[config.mk]
export PLATFORM = asap7
export DESIGN_NAME = fifo_push_pop_gen
export DESIGN_NICKNAME = d
export VERILOG_FILES = /design/src/rtl/fifo_push_pop_gen.sv
export SDC_FILE = /design/constraint.sdc
export NUM_CORES = 1
export LEC_CHECK = 0
export BUFFER_PORTS_ARGS = -buffer_cell BUFx2_ASAP7_75t_R
export CORE_ASPECT_RATIO = 0.9
export CORE_MARGIN = 0.75
export CORE_UTILIZATION = 50
export CORNER = BC
export CTS_BUF_LIST = BUFx4_ASAP7_75t_R BUFx8_ASAP7_75t_R
export DETAILED_ROUTE_END_ITERATION = 12
export HOLD_SLACK_MARGIN = 5.0
export PLACE_DENSITY = 0.7
export SLEW_MARGIN = 20
export SYNTH_ARGS = -nofsm -noshare
export SYNTH_HDL_FRONTEND = slang
export SYNTH_SLANG_ARGS = --single-unit
[constraint.sdc]
# times in ps, capacitances in fF
create_clock -name clk -period 928 [get_ports clk]
set_clock_uncertainty 15 [all_clocks]
set_input_delay 92.8 -clock clk [delete_from_list [all_inputs] [get_ports clk]]
set_output_delay 92.8 -clock clk [all_outputs]
set_load 2 [all_outputs]
[src/rtl/fifo_push_pop_gen.sv]
// Push/pop strobe generator for a counted FIFO: grants requests against a shadow
// occupancy count, runs a hysteresis watermark FSM and cross-checks the FIFO counter.
module fifo_push_pop_gen #(
  parameter int unsigned MAXCOUNT = 16,
  parameter int unsigned CNT_W    = 32,
  parameter int unsigned HI_WM    = 12,
  parameter int unsigned LO_WM    = 4
) (
  input  logic             clk,
  input  logic             rst,
  input  logic             wr_req,
  input  logic             rd_req,
  input  logic [CNT_W-1:0] fifo_count,
  output logic             push,
  output logic             pop,
  output logic [CNT_W-1:0] shadow_count,
  output logic [1:0]       state,
  output logic             almost_full,
  output logic             wr_blocked,
  output logic             rd_blocked,
  output logic             sync_err
);

  typedef enum logic [1:0] {
    ST_EMPTY  = 2'd0,
    ST_ACTIVE = 2'd1,
    ST_HIGH   = 2'd2,
    ST_FULL   = 2'd3
  } state_e;

  localparam logic [CNT_W-1:0] MAX_C = CNT_W'(MAXCOUNT);
  localparam logic [CNT_W-1:0] HI_C  = CNT_W'(HI_WM);
  localparam logic [CNT_W-1:0] LO_C  = CNT_W'(LO_WM);

  state_e           state_q, state_d;
  logic [CNT_W-1:0] shadow_q, shadow_d;
  logic [CNT_W-1:0] shadow_d1_q;
  logic             push_q, pop_q;
  logic             wr_blk_q, rd_blk_q;
  logic             af_q, af_d;
  logic             armed_q;
  logic             sync_err_q, sync_err_d;
  logic             can_push, can_pop;
  logic             push_grant, pop_grant;

  // Grants: a concurrent read frees the slot, so a full FIFO still accepts a write
  always_comb begin
    can_push   = (shadow_q < MAX_C);
    can_pop    = (shadow_q != '0);
    pop_grant  = rd_req & can_pop;
    push_grant = wr_req & (can_push | pop_grant);
    shadow_d   = shadow_q + CNT_W'(push_grant) - CNT_W'(pop_grant);
  end

  // Watermark FSM next state, driven by the post-update count
  always_comb begin
    state_d = state_q;
    af_d    = 1'b0;
    if (shadow_d == '0) begin
      state_d = ST_EMPTY;
    end else if (shadow_d == MAX_C) begin
      state_d = ST_FULL;
    end else begin
      unique case (state_q)
        ST_EMPTY, ST_ACTIVE: state_d = (shadow_d >= HI_C) ? ST_HIGH : ST_ACTIVE;
        ST_HIGH:             state_d = (shadow_d <= LO_C) ? ST_ACTIVE : ST_HIGH;
        ST_FULL:             state_d = (shadow_d > LO_C) ? ST_HIGH : ST_ACTIVE;
        default:             state_d = ST_EMPTY;
      endcase
    end
    af_d = (state_d == ST_HIGH) || (state_d == ST_FULL);
  end

  // Counter lags shadow by one edge; check is armed one edge after reset drops
  always_comb begin
    sync_err_d = sync_err_q;
    if (armed_q && (fifo_count != shadow_d1_q)) begin
      sync_err_d = 1'b1;
    end
  end

  always_ff @(posedge clk) begin
    if (rst) begin
      state_q     <= ST_EMPTY;
      shadow_q    <= '0;
      shadow_d1_q <= '0;
      push_q      <= 1'b0;
      pop_q       <= 1'b0;
      wr_blk_q    <= 1'b0;
      rd_blk_q    <= 1'b0;
      af_q        <= 1'b0;
      armed_q     <= 1'b0;
      sync_err_q  <= 1'b0;
    end else begin
      state_q     <= state_d;
      shadow_q    <= shadow_d;
      shadow_d1_q <= shadow_q;
      push_q      <= push_grant;
      pop_q       <= pop_grant;
      wr_blk_q    <= wr_req & ~push_grant;
      rd_blk_q    <= rd_req & ~pop_grant;
      af_q        <= af_d;
      armed_q     <= 1'b1;
      sync_err_q  <= sync_err_d;
    end
  end

  assign push         = push_q;
  assign pop          = pop_q;
  assign shadow_count = shadow_q;
  assign state        = state_q;
  assign almost_full  = af_q;
  assign wr_blocked   = wr_blk_q;
  assign rd_blocked   = rd_blk_q;
  assign sync_err     = sync_err_q;

endmodule

# Word level (Yosys, flattened, before mapping)
# Index checks and enable logic that the tools add are counted.
word_totals:
  input_bits: 36
  register_bits: 73
  wordCells: 43
classes:
  n_mux: 7
  n_bitwise: 7
  n_reduce_logical: 6
  n_lt_le_gt_ge: 4
  addsub: 2
  n_eq_ne: 7
op_table:
  columns: ["operator", "n"]
  rows:
  - ["$add 32x1->32", 1]
  - ["$eq 32x5->1 const B", 1]
  - ["$ge 32x4->1 const B", 1]
  - ["$gt 32x3->1 const B", 1]
  - ["$le 32x3->1 const B", 1]
  - ["$logic_not 32->1", 1]
  - ["$lt 32x5->1 const B", 1]
  - ["$ne 32x32->1", 1]
  - ["$reduce_bool 32->1", 1]
  - ["$sub 32x1->32", 1]
  - ["$mux 2", 5]
  - ["$eq 2x2->1 const B", 4]
  - ["$pmux 2 s3", 1]
  - ["$and 1x1->1", 4]
  - ["$eq 2x1->1 const B", 1]
  - ["$logic_not 2->1", 1]
  - ["$not 1->1", 2]
  - ["$reduce_or 2->1", 1]
  - ["$logic_and 1x1->1", 1]
  - ["$logic_or 1x1->1", 1]
  - ["$mux 1", 1]
  - ["$or 1x1->1", 1]

# Logic depth before layout (Yosys ltp)
# Gate-level depths: netlist of run 1.
logic_depth:
  word_depth: 13
  mapped_depth: 16
  ltp_nobuf: 14

# Worst setup path after synthesis of run 1
# No wires, ideal clock.
synth_timing:
  path_type: "input-to-reg"
  from: "input rd_req"
  to: "register state_q[0], in the netlist state[0]"
  setup_time_ps: 15.4
  setup_slack_ps: 476.9
  path_stages: 15
  t_required_ps: 897.6
  path_buffers: 2
  t_arrival_ps: 420.7
  path_cell_list: "BUFx2 -> INVx1 -> AND5x1 -> OA21x2 -> BUFx2 -> FAx1 -> OR4x1 -> AND2x2 -> OA31x2 -> OAI22x1 -> AO221x1 -> AND3x1 -> AO21x1 -> AND5x1 -> AND4x2"
synth_via:
  elab_chain_len: 10
  word_cells_on_any_way: 16
synth_rtl:
  columns: ["item", "line_no", "text"]
  rows:
  - ["start, declared", "12", "input logic rd_req,"]
  - ["$and 1x1->1 (*)", "50", "pop_grant = rd_req & can_pop;"]
  - ["$or 1x1->1", "51", "push_grant = wr_req & (can_push | pop_grant);"]
  - ["$and 1x1->1", "51", null]
  - ["$add 32x1->32", "52", "shadow_d = shadow_q + CNT_W'(push_grant) - CNT_W'(pop_grant);"]
  - ["$sub 32x1->32 (*)", "52", null]
  - ["$gt 32x3->1 (tied with other cells)", "67", "ST_FULL: state_d = (shadow_d > LO_C) ? ST_HIGH : ST_ACTIVE;"]
  - ["$mux 2, on equally long branches", "67, 65, 66", null]
  - ["$pmux 2 s3", "64", "unique case (state_q)"]
  - ["$mux 2", "61", "end else if (shadow_d == MAX_C) begin"]
  - ["$mux 2 (*)", "59", "if (shadow_d == '0) begin"]
  - ["end signal, assigned", "95", "state_q <= state_d;"]
  - ["end, declared", "35", "state_e state_q, state_d;"]
# Every way passes the cells marked *; elsewhere a longest branch is shown, timed or not.
# A chain may end at the register's enable or synchronous reset.

# Final worst setup path of run 1
layout_timing:
  from: "register shadow_q[16], in the netlist shadow_count[16]"
  to: "register state_q[0], in the netlist state[0]"
layout_via:
  elab_chain_len: 11
  word_cells_on_any_way: 18
layout_rtl:
  columns: ["item", "line_no", "text"]
  rows:
  - ["start, declared", "36", "logic [CNT_W-1:0] shadow_q, shadow_d;"]
  - ["start signal, assigned", "96", "shadow_q <= shadow_d;"]
  - ["branches (longest 5 deep; another with $lt 32x5->1)", null, null]
  - ["$sub 32x1->32 (*)", "52", null]
  - ["$gt 32x3->1 (tied with other cells)", "67", null]
  - ["$mux 2, on equally long branches", "67, 65, 66", null]
  - ["$pmux 2 s3", "64", null]
  - ["$mux 2", "61", null]
  - ["$mux 2 (*)", "59", null]
# Mark *: on every way between the ends.

==> impl_metrics.yaml, run 1 <==
timing:
  finalSetupViolations: 0
  max_slew.worst_pin.slew_ps: 164
  fin_tns_setup_ps: 0
  fmax_mhz: 1960
  relSlewSlack_pct: 48.9
  rsz0062_at_grt: "no"
  setup_ws_ps: 418
  finalCritPeriodShare_pct: 55.0
  min_period_ps: 510
  hold_ws_ps: 29.6
  hold_viol: 0
  slew_viol_final: 0
floorplanning:
  coreArea_um2: 158
  placementRows: 44
  dieWidth_um: 14.9
  dieArea_um2: 201
  start_util_pct: 50.7
  die_h_um: 13.5
  io_pins: 76
critical_path:
  cp-end-kind: "flip-flop"
  critPathCapture: "state[0]"
  crit_start: "shadow_count[16]"
  cp_data_arrival_time_ps: 535
  path_class: "flip-flop to flip-flop"
  reg2reg_from: "shadow_count[16]"
  cp_max_fo: 18
  r2r-end: "state[0]"
  cp-start-kind: "flip-flop"
  r2r_cells: 14
  crit_required_ps: 953
  rrSetupSlack_ps: 418
global_routing:
  use_m3_pct: 20.7
  busiest_layer: "M2"
  grt_pass1_vias: 5177
  grtUsageTotal_pct: 10.6
  grt_max_degree: 36
  grtUsagem4_pct: 2.72
  grt_pass1_wl_um: 2670
  grt.overflow.total: 0
  grt_util_m2_pct: 25.7
synthesis:
  synthSimpleGateAreaFrac_pct: 32.8
  synth_fa_ha_area_share_pct: 0.254
  synthArstFlopShare_pct: 0
  synth-seq-cells: 72
  yosysWarnings: 1
  yosysUniqueCellTypes: 41
  synth_compound_area_share_pct: 16.5
  ys_seq_area_share_pct: 26.1
  synth_fp_nets: 664
  synth_comb_area_leader: "simple AND/OR/NAND/NOR gates"
  syn_area_um2: 80.3
  syn_area_per_cell_um2: 0.128
  synthFlopType: "DFFHQNx1"
  synth_xor_area_share_pct: 16.2
  netlist_instances: 627
power:
  power_leakage_nw: 53.1
  powerDensity_nw_per_um2: 11900
  max-vdd-ir-drop_v: 0.00247
route:
  ant_nets: 0
  post-route-drc-count: 0
  drt_pass1_iterations: 4
  dr_total_vias: 5761
  wl_um: 1730
  dr.first_iter.drc_count: 110
  vias_per_cell: 7.61
  wl_per_cell_um: 2.28
clocking:
  clk_path_buf_depth: 2
  htreeDepth: 3
  path_clk_slew_ps: 18
  clock_sinks: 72
  hold_buffers: 0
  cts_tree: "built"
  cts_setup_buffers: 0
  cts-root-buf: "BUFx4"
  cts_resized: 0
  cts_buffers: 9
  insertion_delay_ps: 49
place:
  place_congestion: 0.583
  post-place-ws_ps: 425
  port_buffers: 75
  placed_area_um2: 84.5
  hpwl_um: 1350
cells_and_area:
  finish.net_count: 701
  final_area_um2: 86.3
  drive_above_1_share_pct: 39.0
  utilization_pct: 54.5
  antenna_cells: 0
  syn2layout_area_growth_pct: 7.40
flow_run:
  cap_violations: 0
run_status:
  status: "finished, final reports clean"
hold_path:
  holdCritPathClass: "flip-flop to flip-flop"
[cell families (layout without fill, tap and decap cells)]
group,after synthesis,in the layout
and+or+nand+nor,259,259
DFF,72,72
adders and majority gates,1,1
buffers and inverters,109,151
xor gates and xnor gates,81,81
AOI/OAI and AO/OA,105,105
[state kept, by name, summed over array words and instances, names as in the netlist]
signal	flops
armed_q	1
rd_blocked	1
state	2
sync_err	1
pop	1
push	1
shadow_d1_q	32
wr_blocked	1
shadow_count	32
[cell usage in the layout, fill, tap and decap left out, types with 13 or more instances in the layout]
master | netlist | final
OR2x2 | 14 | 14
DFFHQNx1 | 72 | 72
AND2x2 | 17 | 17
AND4x1 | 29 | 29
AO21x1 | 15 | 15
BUFx2 | 41 | 75
XOR2x2 | 45 | 45
OR5x1 | 13 | 13
NAND2x1 | 16 | 16
NOR2x1 | 82 | 82
OA21x2 | 25 | 25
XNOR2x2 | 34 | 34
INVx1 | 59 | 59
NAND3x1 | 13 | 13
AND3x1 | 18 | 18
AND5x1 | 17 | 17
[final cells by class]
type,instances,area [µm²]
clock inverters,6,0.729
clock buffers,10,1.02
multi-input cells,446,52.8
well taps,88,2.57
flip-flops and latches,72,21.0
repair buffers,76,5.55
inverters,59,2.58
fillers,822,72.2
[per-stage QoR]
step,instances,total power [mW]
6_report,757,1.03
5_1_grt,757,1.06
4_1_cts,757,1.03
3_5_place_dp,741,0.953
3_3_place_gp,741,0.947
2_1_floorplan,627,0.880
[per-layer routing]
| layer | wire [µm] | up-vias |
|---|---|---|
| M6 | 0 | 0 |
| M7 | 0 | - |
| M5 | 30 | 0 |
| M1 | - | 2241 |
| M2 | 699 | 3122 |
| M4 | 180 | 39 |
| M3 | 817 | 359 |
[worst min path at each step]
| stage | startpoint | endpoint | slack, ps | depth (start not counted) |
|---|---|---|---|---|
| 2_1_floorplan | armed_q | sync_err | 29 | 2 |
| 3_3_place_gp | armed_q | sync_err | 29 | 2 |
| 3_5_place_dp | armed_q | sync_err | 30 | 2 |
| 4_1_cts | armed_q | sync_err | 30 | 2 |
| 5_1_grt | armed_q | sync_err | 32 | 2 |
| 6_report | armed_q | sync_err | 30 | 2 |
[worst max-delay path, cell delays in order, from the launching register on]
cell      delay, ps
DFFHQNx1         88
AND4x2           51
NAND3x1          12
OR5x1            53
NAND2x1          21
FAx1             33
OR4x1            31
AND2x2           17
OA31x2           20
OAI22x1          22
AO221x1          40
AND3x1           23
AO21x1           12
AND5x1           30
AND4x2           27
[Yosys cell counts, drive strengths merged (8+ instances only)]
cell type / n / area, µm²
NOR2: 82 / 7.17
DFFHQN: 72 / 21.0
INV: 59 / 2.58
BUF: 50 / 3.92
XOR2: 45 / 7.22
XNOR2: 36 / 5.80
AND4: 32 / 3.31
OA21: 25 / 2.55
AND5: 19 / 2.57
AND3: 18 / 1.57
AND2: 17 / 1.49
AO21: 16 / 1.41
NAND2: 16 / 1.40
OR2: 14 / 1.22
NAND3: 13 / 2.08
OR5: 13 / 1.52
AOI21: 12 / 1.40
OR3: 12 / 1.05
OR4: 12 / 1.22
NOR3: 11 / 1.76
OAI21: 10 / 1.17
OA22: 8 / 1.17
OA31: 8 / 1.75
[where the power goes]
group	total, mW	switching, mW	internal (mW)	leakage, nW
clock	0.0754	0.0455	0.0299	1.15
sequential	0.275	0.100	0.175	11.6
combinational	0.679	0.311	0.369	40.4
total	1.03	0.456	0.574	53.1
Power figures use the tool's default switching activity.
==> run 2, diff against run 1 <==
==> constraint.sdc (replaced) <==
# times in ps, capacitances in fF
create_clock -name clk -period 490 [get_ports clk]
set_clock_uncertainty 15 [all_clocks]
set_input_delay 49 -clock clk [delete_from_list [all_inputs] [get_ports clk]]
set_output_delay 49 -clock clk [all_outputs]
set_load 2 [all_outputs]
==> impl_metrics.yaml, run 2 (synthesis results as in run 1) <==
critical_path:
  cp_data_arrival_time_ps: 469
  crit_required_ps: 517
  cp_max_fo: 8
  r2r_cells: 14
  rrSetupSlack_ps: 48
  cp-start-kind: "flip-flop"
  cp-end-kind: "flip-flop"
  r2r-end: "state[0]"
  reg2reg_from: "shadow_count[29]"
  path_class: "flip-flop to flip-flop"
timing:
  slew_viol_final: 0
  fmax_mhz: 2260
  rsz0062_at_grt: "no"
  finalSetupViolations: 0
  max_slew.worst_pin.slew_ps: 137
  finalCritPeriodShare_pct: 90.2
  fin_tns_setup_ps: 0
  relSlewSlack_pct: 57.2
  min_period_ps: 442
  hold_viol: 0
hold_path:
  min_to: "push"
  hold_depth: 2
  holdCritPathClass: "input port to flip-flop"
  min_from: "wr_req"
floorplanning:
  start_util_pct: 50.7
  dieWidth_um: 14.9
  io_pins: 76
  die_h_um: 13.5
  coreArea_um2: 158
  placementRows: 44
  dieArea_um2: 201
place:
  placed_area_um2: 87.1
  hpwl_um: 1450
  place_congestion: 0.599
  port_buffers: 75
cells_and_area:
  drive_above_1_share_pct: 41.6
  final_area_um2: 88.7
  fill_cells: 825
  syn2layout_area_growth_pct: 10.4
  final_common_cell: "NOR2x1"
  finish.net_count: 731
  multi_input_comb_area_um2: 52.8
  antenna_cells: 0
  layout_common_cells: "82 x NOR2x1, 76 x BUFx2, 72 x DFFHQNx1, 59 x INVx1, 45 x XOR2x2"
  seq_area_um2: 21.0
route:
  drt_pass1_iterations: 4
  ant_nets: 0
  dr_total_vias: 6012
  dr.first_iter.drc_count: 147
  wl_um: 1800
  wl_per_cell_um: 2.29
  vias_per_cell: 7.64
  post-route-drc-count: 0
power:
  swShare_pct: 44.3
  max-vdd-ir-drop_v: 0.00474
  p_comb_share_pct: 74.5
  p_switching_uw: 887
  powerDensity_nw_per_um2: 22500
  seqPwrFrac_pct: 18.3
  p_int_mw: 1.11
  power_leakage_nw: 56.1
  p_clk_share_pct: 7.2
clocking:
  cts-root-buf: "BUFx4"
  clk_path_buf_depth: 2
  clock_sinks: 72
  cts_resized: 0
  cts_buffers: 9
  cts_tree: "built"
  cts_setup_buffers: 0
  htreeDepth: 3
  insertion_delay_ps: 48
  path_clk_slew_ps: 19
  hold_buffers: 1
global_routing:
  grt_pass1_vias: 5445
  grtUsageTotal_pct: 10.9
  grt_max_degree: 42
  grt_pass1_wl_um: 2750
  grt.overflow.total: 0
flow_run:
  cap_violations: 0
run_status:
  status: "finished, final reports clean"
-- run 2: cell type report --
type                    instances  area share, %
well taps                      88           2.89
multi-input cells             446           59.6
flip-flops and latches         72           23.7
clock buffers                  10           1.15
repair buffers                106           9.20
inverters                      59           2.91
clock inverters                 6          0.608
-- run 2: per-stage QoR --
stage / setup WS [ps] / power [mW] / instances / hold WS, ps / util (%)
finish: 47.8 / 2.00 / 787 / 14.3 / 56.0
global route: 41.8 / 2.06 / 787 / 13.3 / 56.0
CTS: 53.8 / 1.99 / 787 / 13.9 / 56.0
detailed placement: 48.8 / 1.85 / 770 / 30.2 / 55.0
global placement: 58.2 / 1.84 / 770 / 29.4 / 55.0
floorplan: 54.4 / 1.67 / 627 / 28.8 / -
-- run 2: worst max-delay path by stage --
stage                                start        to  slack (ps)  depth (start not counted)
final                     shadow_count[29]  state[0]          48                         14
after detailed placement  shadow_count[29]  state[0]          49                         14
after global routing      shadow_count[29]  state[0]          42                         14
after global placement    shadow_count[29]  state[0]          58                         14
after floorplan           shadow_count[12]  state[0]          54                         16
after CTS                 shadow_count[29]  state[0]          54                         14
-- run 2: worst max-delay path: stages (launching register included) --
cell and delay, ps:
DFFHQNx1 60, AND5x2 40, INVx1 12, OR5x1 35
NAND2x1 15, FAx1 32, OR4x1 31, AND2x2 17
OA31x2 20, OAI22x1 22, AO221x1 40, AND3x1 23
AO21x1 13, AND5x1 30, AND4x2 27
-- run 2: power groups by stage --
stage	Combinational, mW	Sequential, mW	Clock [mW]
3_3_place_gp	1.47	0.373	0
6_report	1.49	0.365	0.145
5_1_grt	1.54	0.368	0.151
2_1_floorplan	1.29	0.381	0
3_5_place_dp	1.48	0.375	0
4_1_cts	1.48	0.365	0.145
-- run 2: metal layers --
layer | GRT usage [%] | up-vias | part of all wire (%) | wire (µm)
M7 | 0 | - | 0 | 0
M6 | 0 | 0 | 0 | 0
M5 | 1.85 | 2 | 1.8 | 33
M4 | 2.14 | 54 | 11 | 191
M3 | 22.0 | 428 | 48 | 860
M2 | 26.2 | 3227 | 40 | 716
M1 | - | 2301 | - | -
==> run 3, diff against run 2 <==
--- a/config.mk
+++ b/config.mk
@@ -8,13 +8,14 @@
 export BUFFER_PORTS_ARGS = -buffer_cell BUFx2_ASAP7_75t_R
 export CORE_ASPECT_RATIO = 0.9
 export CORE_MARGIN = 0.75
-export CORE_UTILIZATION = 50
+export CORE_UTILIZATION = 61
 export CORNER = BC
 export CTS_BUF_LIST = BUFx4_ASAP7_75t_R BUFx8_ASAP7_75t_R
 export DETAILED_ROUTE_END_ITERATION = 12
 export HOLD_SLACK_MARGIN = 5.0
-export PLACE_DENSITY = 0.7
+export PLACE_DENSITY = 0.83
 export SLEW_MARGIN = 20
 export SYNTH_ARGS = -nofsm -noshare
 export SYNTH_HDL_FRONTEND = slang
 export SYNTH_SLANG_ARGS = --single-unit
+export TNS_END_PERCENT = 30
==> impl_metrics.yaml, run 3 (synthesis results as in run 1) <==
power:
  p_int_mw: 1.11
  p_clk_share_pct: 6.9
  p_switching_uw: 879
  powerDensity_nw_per_um2: 22500
  p_comb_share_pct: 74.7
  swShare_pct: 44.2
  seqPwrFrac_pct: 18.4
  max-vdd-ir-drop_v: 0.00568
  power_leakage_nw: 56.0
cells_and_area:
  drive_above_1_share_pct: 41.6
  final_common_cell: "NOR2x1"
  antenna_cells: 0
  fill_cells: 686
  finalNonFillerCells: 779
  finish.net_count: 731
  layout_common_cells: "82 x NOR2x1, 76 x BUFx2, 72 x DFFHQNx1, 59 x INVx1, 45 x XOR2x2"
  syn2layout_area_growth_pct: 10.0
hold_path:
  holdCritPathClass: "input port to flip-flop"
route:
  wl_um: 1740
  dr.first_iter.drc_count: 179
  ant_nets: 0
  dr_total_vias: 5942
  post-route-drc-count: 0
  vias_per_cell: 7.63
  wl_per_cell_um: 2.23
  drt_pass1_iterations: 5
floorplanning:
  dieWidth_um: 13.6
  die_h_um: 12.4
  coreArea_um2: 130
  placementRows: 40
  start_util_pct: 61.8
  dieArea_um2: 168
  io_pins: 76
timing:
  min_period_ps: 440
  max_slew.worst_pin.slew_ps: 131
  relSlewSlack_pct: 59.1
  slew_viol_final: 0
  fmax_mhz: 2270
  fin_tns_setup_ps: 0
  finalCritPeriodShare_pct: 89.7
  finalSetupViolations: 0
  hold_viol: 0
  rsz0062_at_grt: "no"
place:
  place_congestion: 0.614
  port_buffers: 75
  placed_cells: 762
  hpwl_um: 1390
critical_path:
  cp-end-kind: "flip-flop"
  cp-start-kind: "flip-flop"
  cp_data_arrival_time_ps: 464
  rrSetupSlack_ps: 50
  cp_max_fo: 8
  r2r_cells: 14
  r2r-end: "state[0]"
  reg2reg_from: "shadow_count[29]"
  crit_start: "shadow_count[29]"
  crit_required_ps: 514
  path_class: "flip-flop to flip-flop"
  critPathCapture: "state[0]"
clocking:
  insertion_delay_ps: 48
  cts_resized: 0
  clk_path_buf_depth: 2
  cts_buffers: 9
  cts-root-buf: "BUFx4"
  cts_tree: "built"
  clock_sinks: 72
  htreeDepth: 3
  path_clk_slew_ps: 18
global_routing:
  grt_pass1_wl_um: 2670
  grt_pass1_vias: 5409
  grt_max_degree: 42
  grt.overflow.total: 0
  grtUsageTotal_pct: 12.8
flow_run:
  cap_violations: 0
run_status:
  status: "finished, final reports clean"
-- run 3: changes by cell type in the layout (fill, tap and decap cells not counted) --
cell   previous run  this run
INVx2             0         2
BUFx4            10         9
INVx3             3         2
INVx5             0         1
INVx6             2         1
-- run 3: area by class of cell --
type                            count  area [µm²]  share of cell area (%)
Tap cell                           80        2.33                    2.64
Timing Repair Buffer              106        8.16                    9.24
Clock inverter                      7       0.569                   0.643
Inverter                           59        2.58                    2.92
Sequential cell                    72        21.0                    23.8
Multi-Input combinational cell    446        52.8                    59.8
Clock buffer                        9       0.919                    1.04
-- run 3: power by group through the flow --
stage | sequential (mW) | combinational (mW) | clock (mW)
finish | 0.366 | 1.48 | 0.137
global route | 0.368 | 1.54 | 0.145
CTS | 0.366 | 1.47 | 0.137
detailed placement | 0.375 | 1.47 | 0
global placement | 0.373 | 1.45 | 0
floorplan | 0.381 | 1.29 | 0
-- run 3: how the worst min path moves through the flow --
stage            start  endpoint  slack [ps]  cells after the start
6_report        wr_req      push          15                      2
5_1_grt         wr_req      push          12                      2
2_1_floorplan  armed_q  sync_err          29                      2
3_3_place_gp   armed_q  sync_err          29                      2
3_5_place_dp   armed_q  sync_err          31                      2
4_1_cts         wr_req      push          14                      2
-- run 3: through the flow --
stage	instance area, µm²	power (mW)	hold slack, ps	util [%]	worst slack, ps
floorplan	80.3	1.67	28.8	-	54.4
global placement	86.8	1.83	29.4	66.8	60.3
detailed placement	86.8	1.85	31.3	66.8	52.5
CTS	88.4	1.98	13.6	68.0	54.9
global route	88.4	2.05	12.1	68.0	40.3
finish	88.4	1.99	15.3	68.0	50.4
-- run 3: metal layers --
layer | part of all wire, % | GRT usage (%) | wire (µm)
M7 | 0 | 0 | 0
M6 | 0 | 0 | 0
M5 | 2.1 | 2.59 | 37
M4 | 15 | 3.55 | 260
M3 | 49 | 26.0 | 847
M2 | 34 | 30.0 | 588
-- run 3: worst max-delay path: stages (launching register included) --
cell and delay [ps]:
DFFHQNx1 60, AND5x2 40, INVx1 12, OR5x1 35
NAND2x1 16, FAx1 32, OR4x1 31, AND2x2 17
OA31x2 20, OAI22x1 21, AO221x1 39, AND3x1 22
AO21x1 12, AND5x1 30, AND4x2 27
-- run 3: what timing repair did --
action	in CTS	in global routing
endpoints found under the hold margin	1	0
setup endpoints to repair	0	0
hold buffers	1	0
setup buffers	0	0
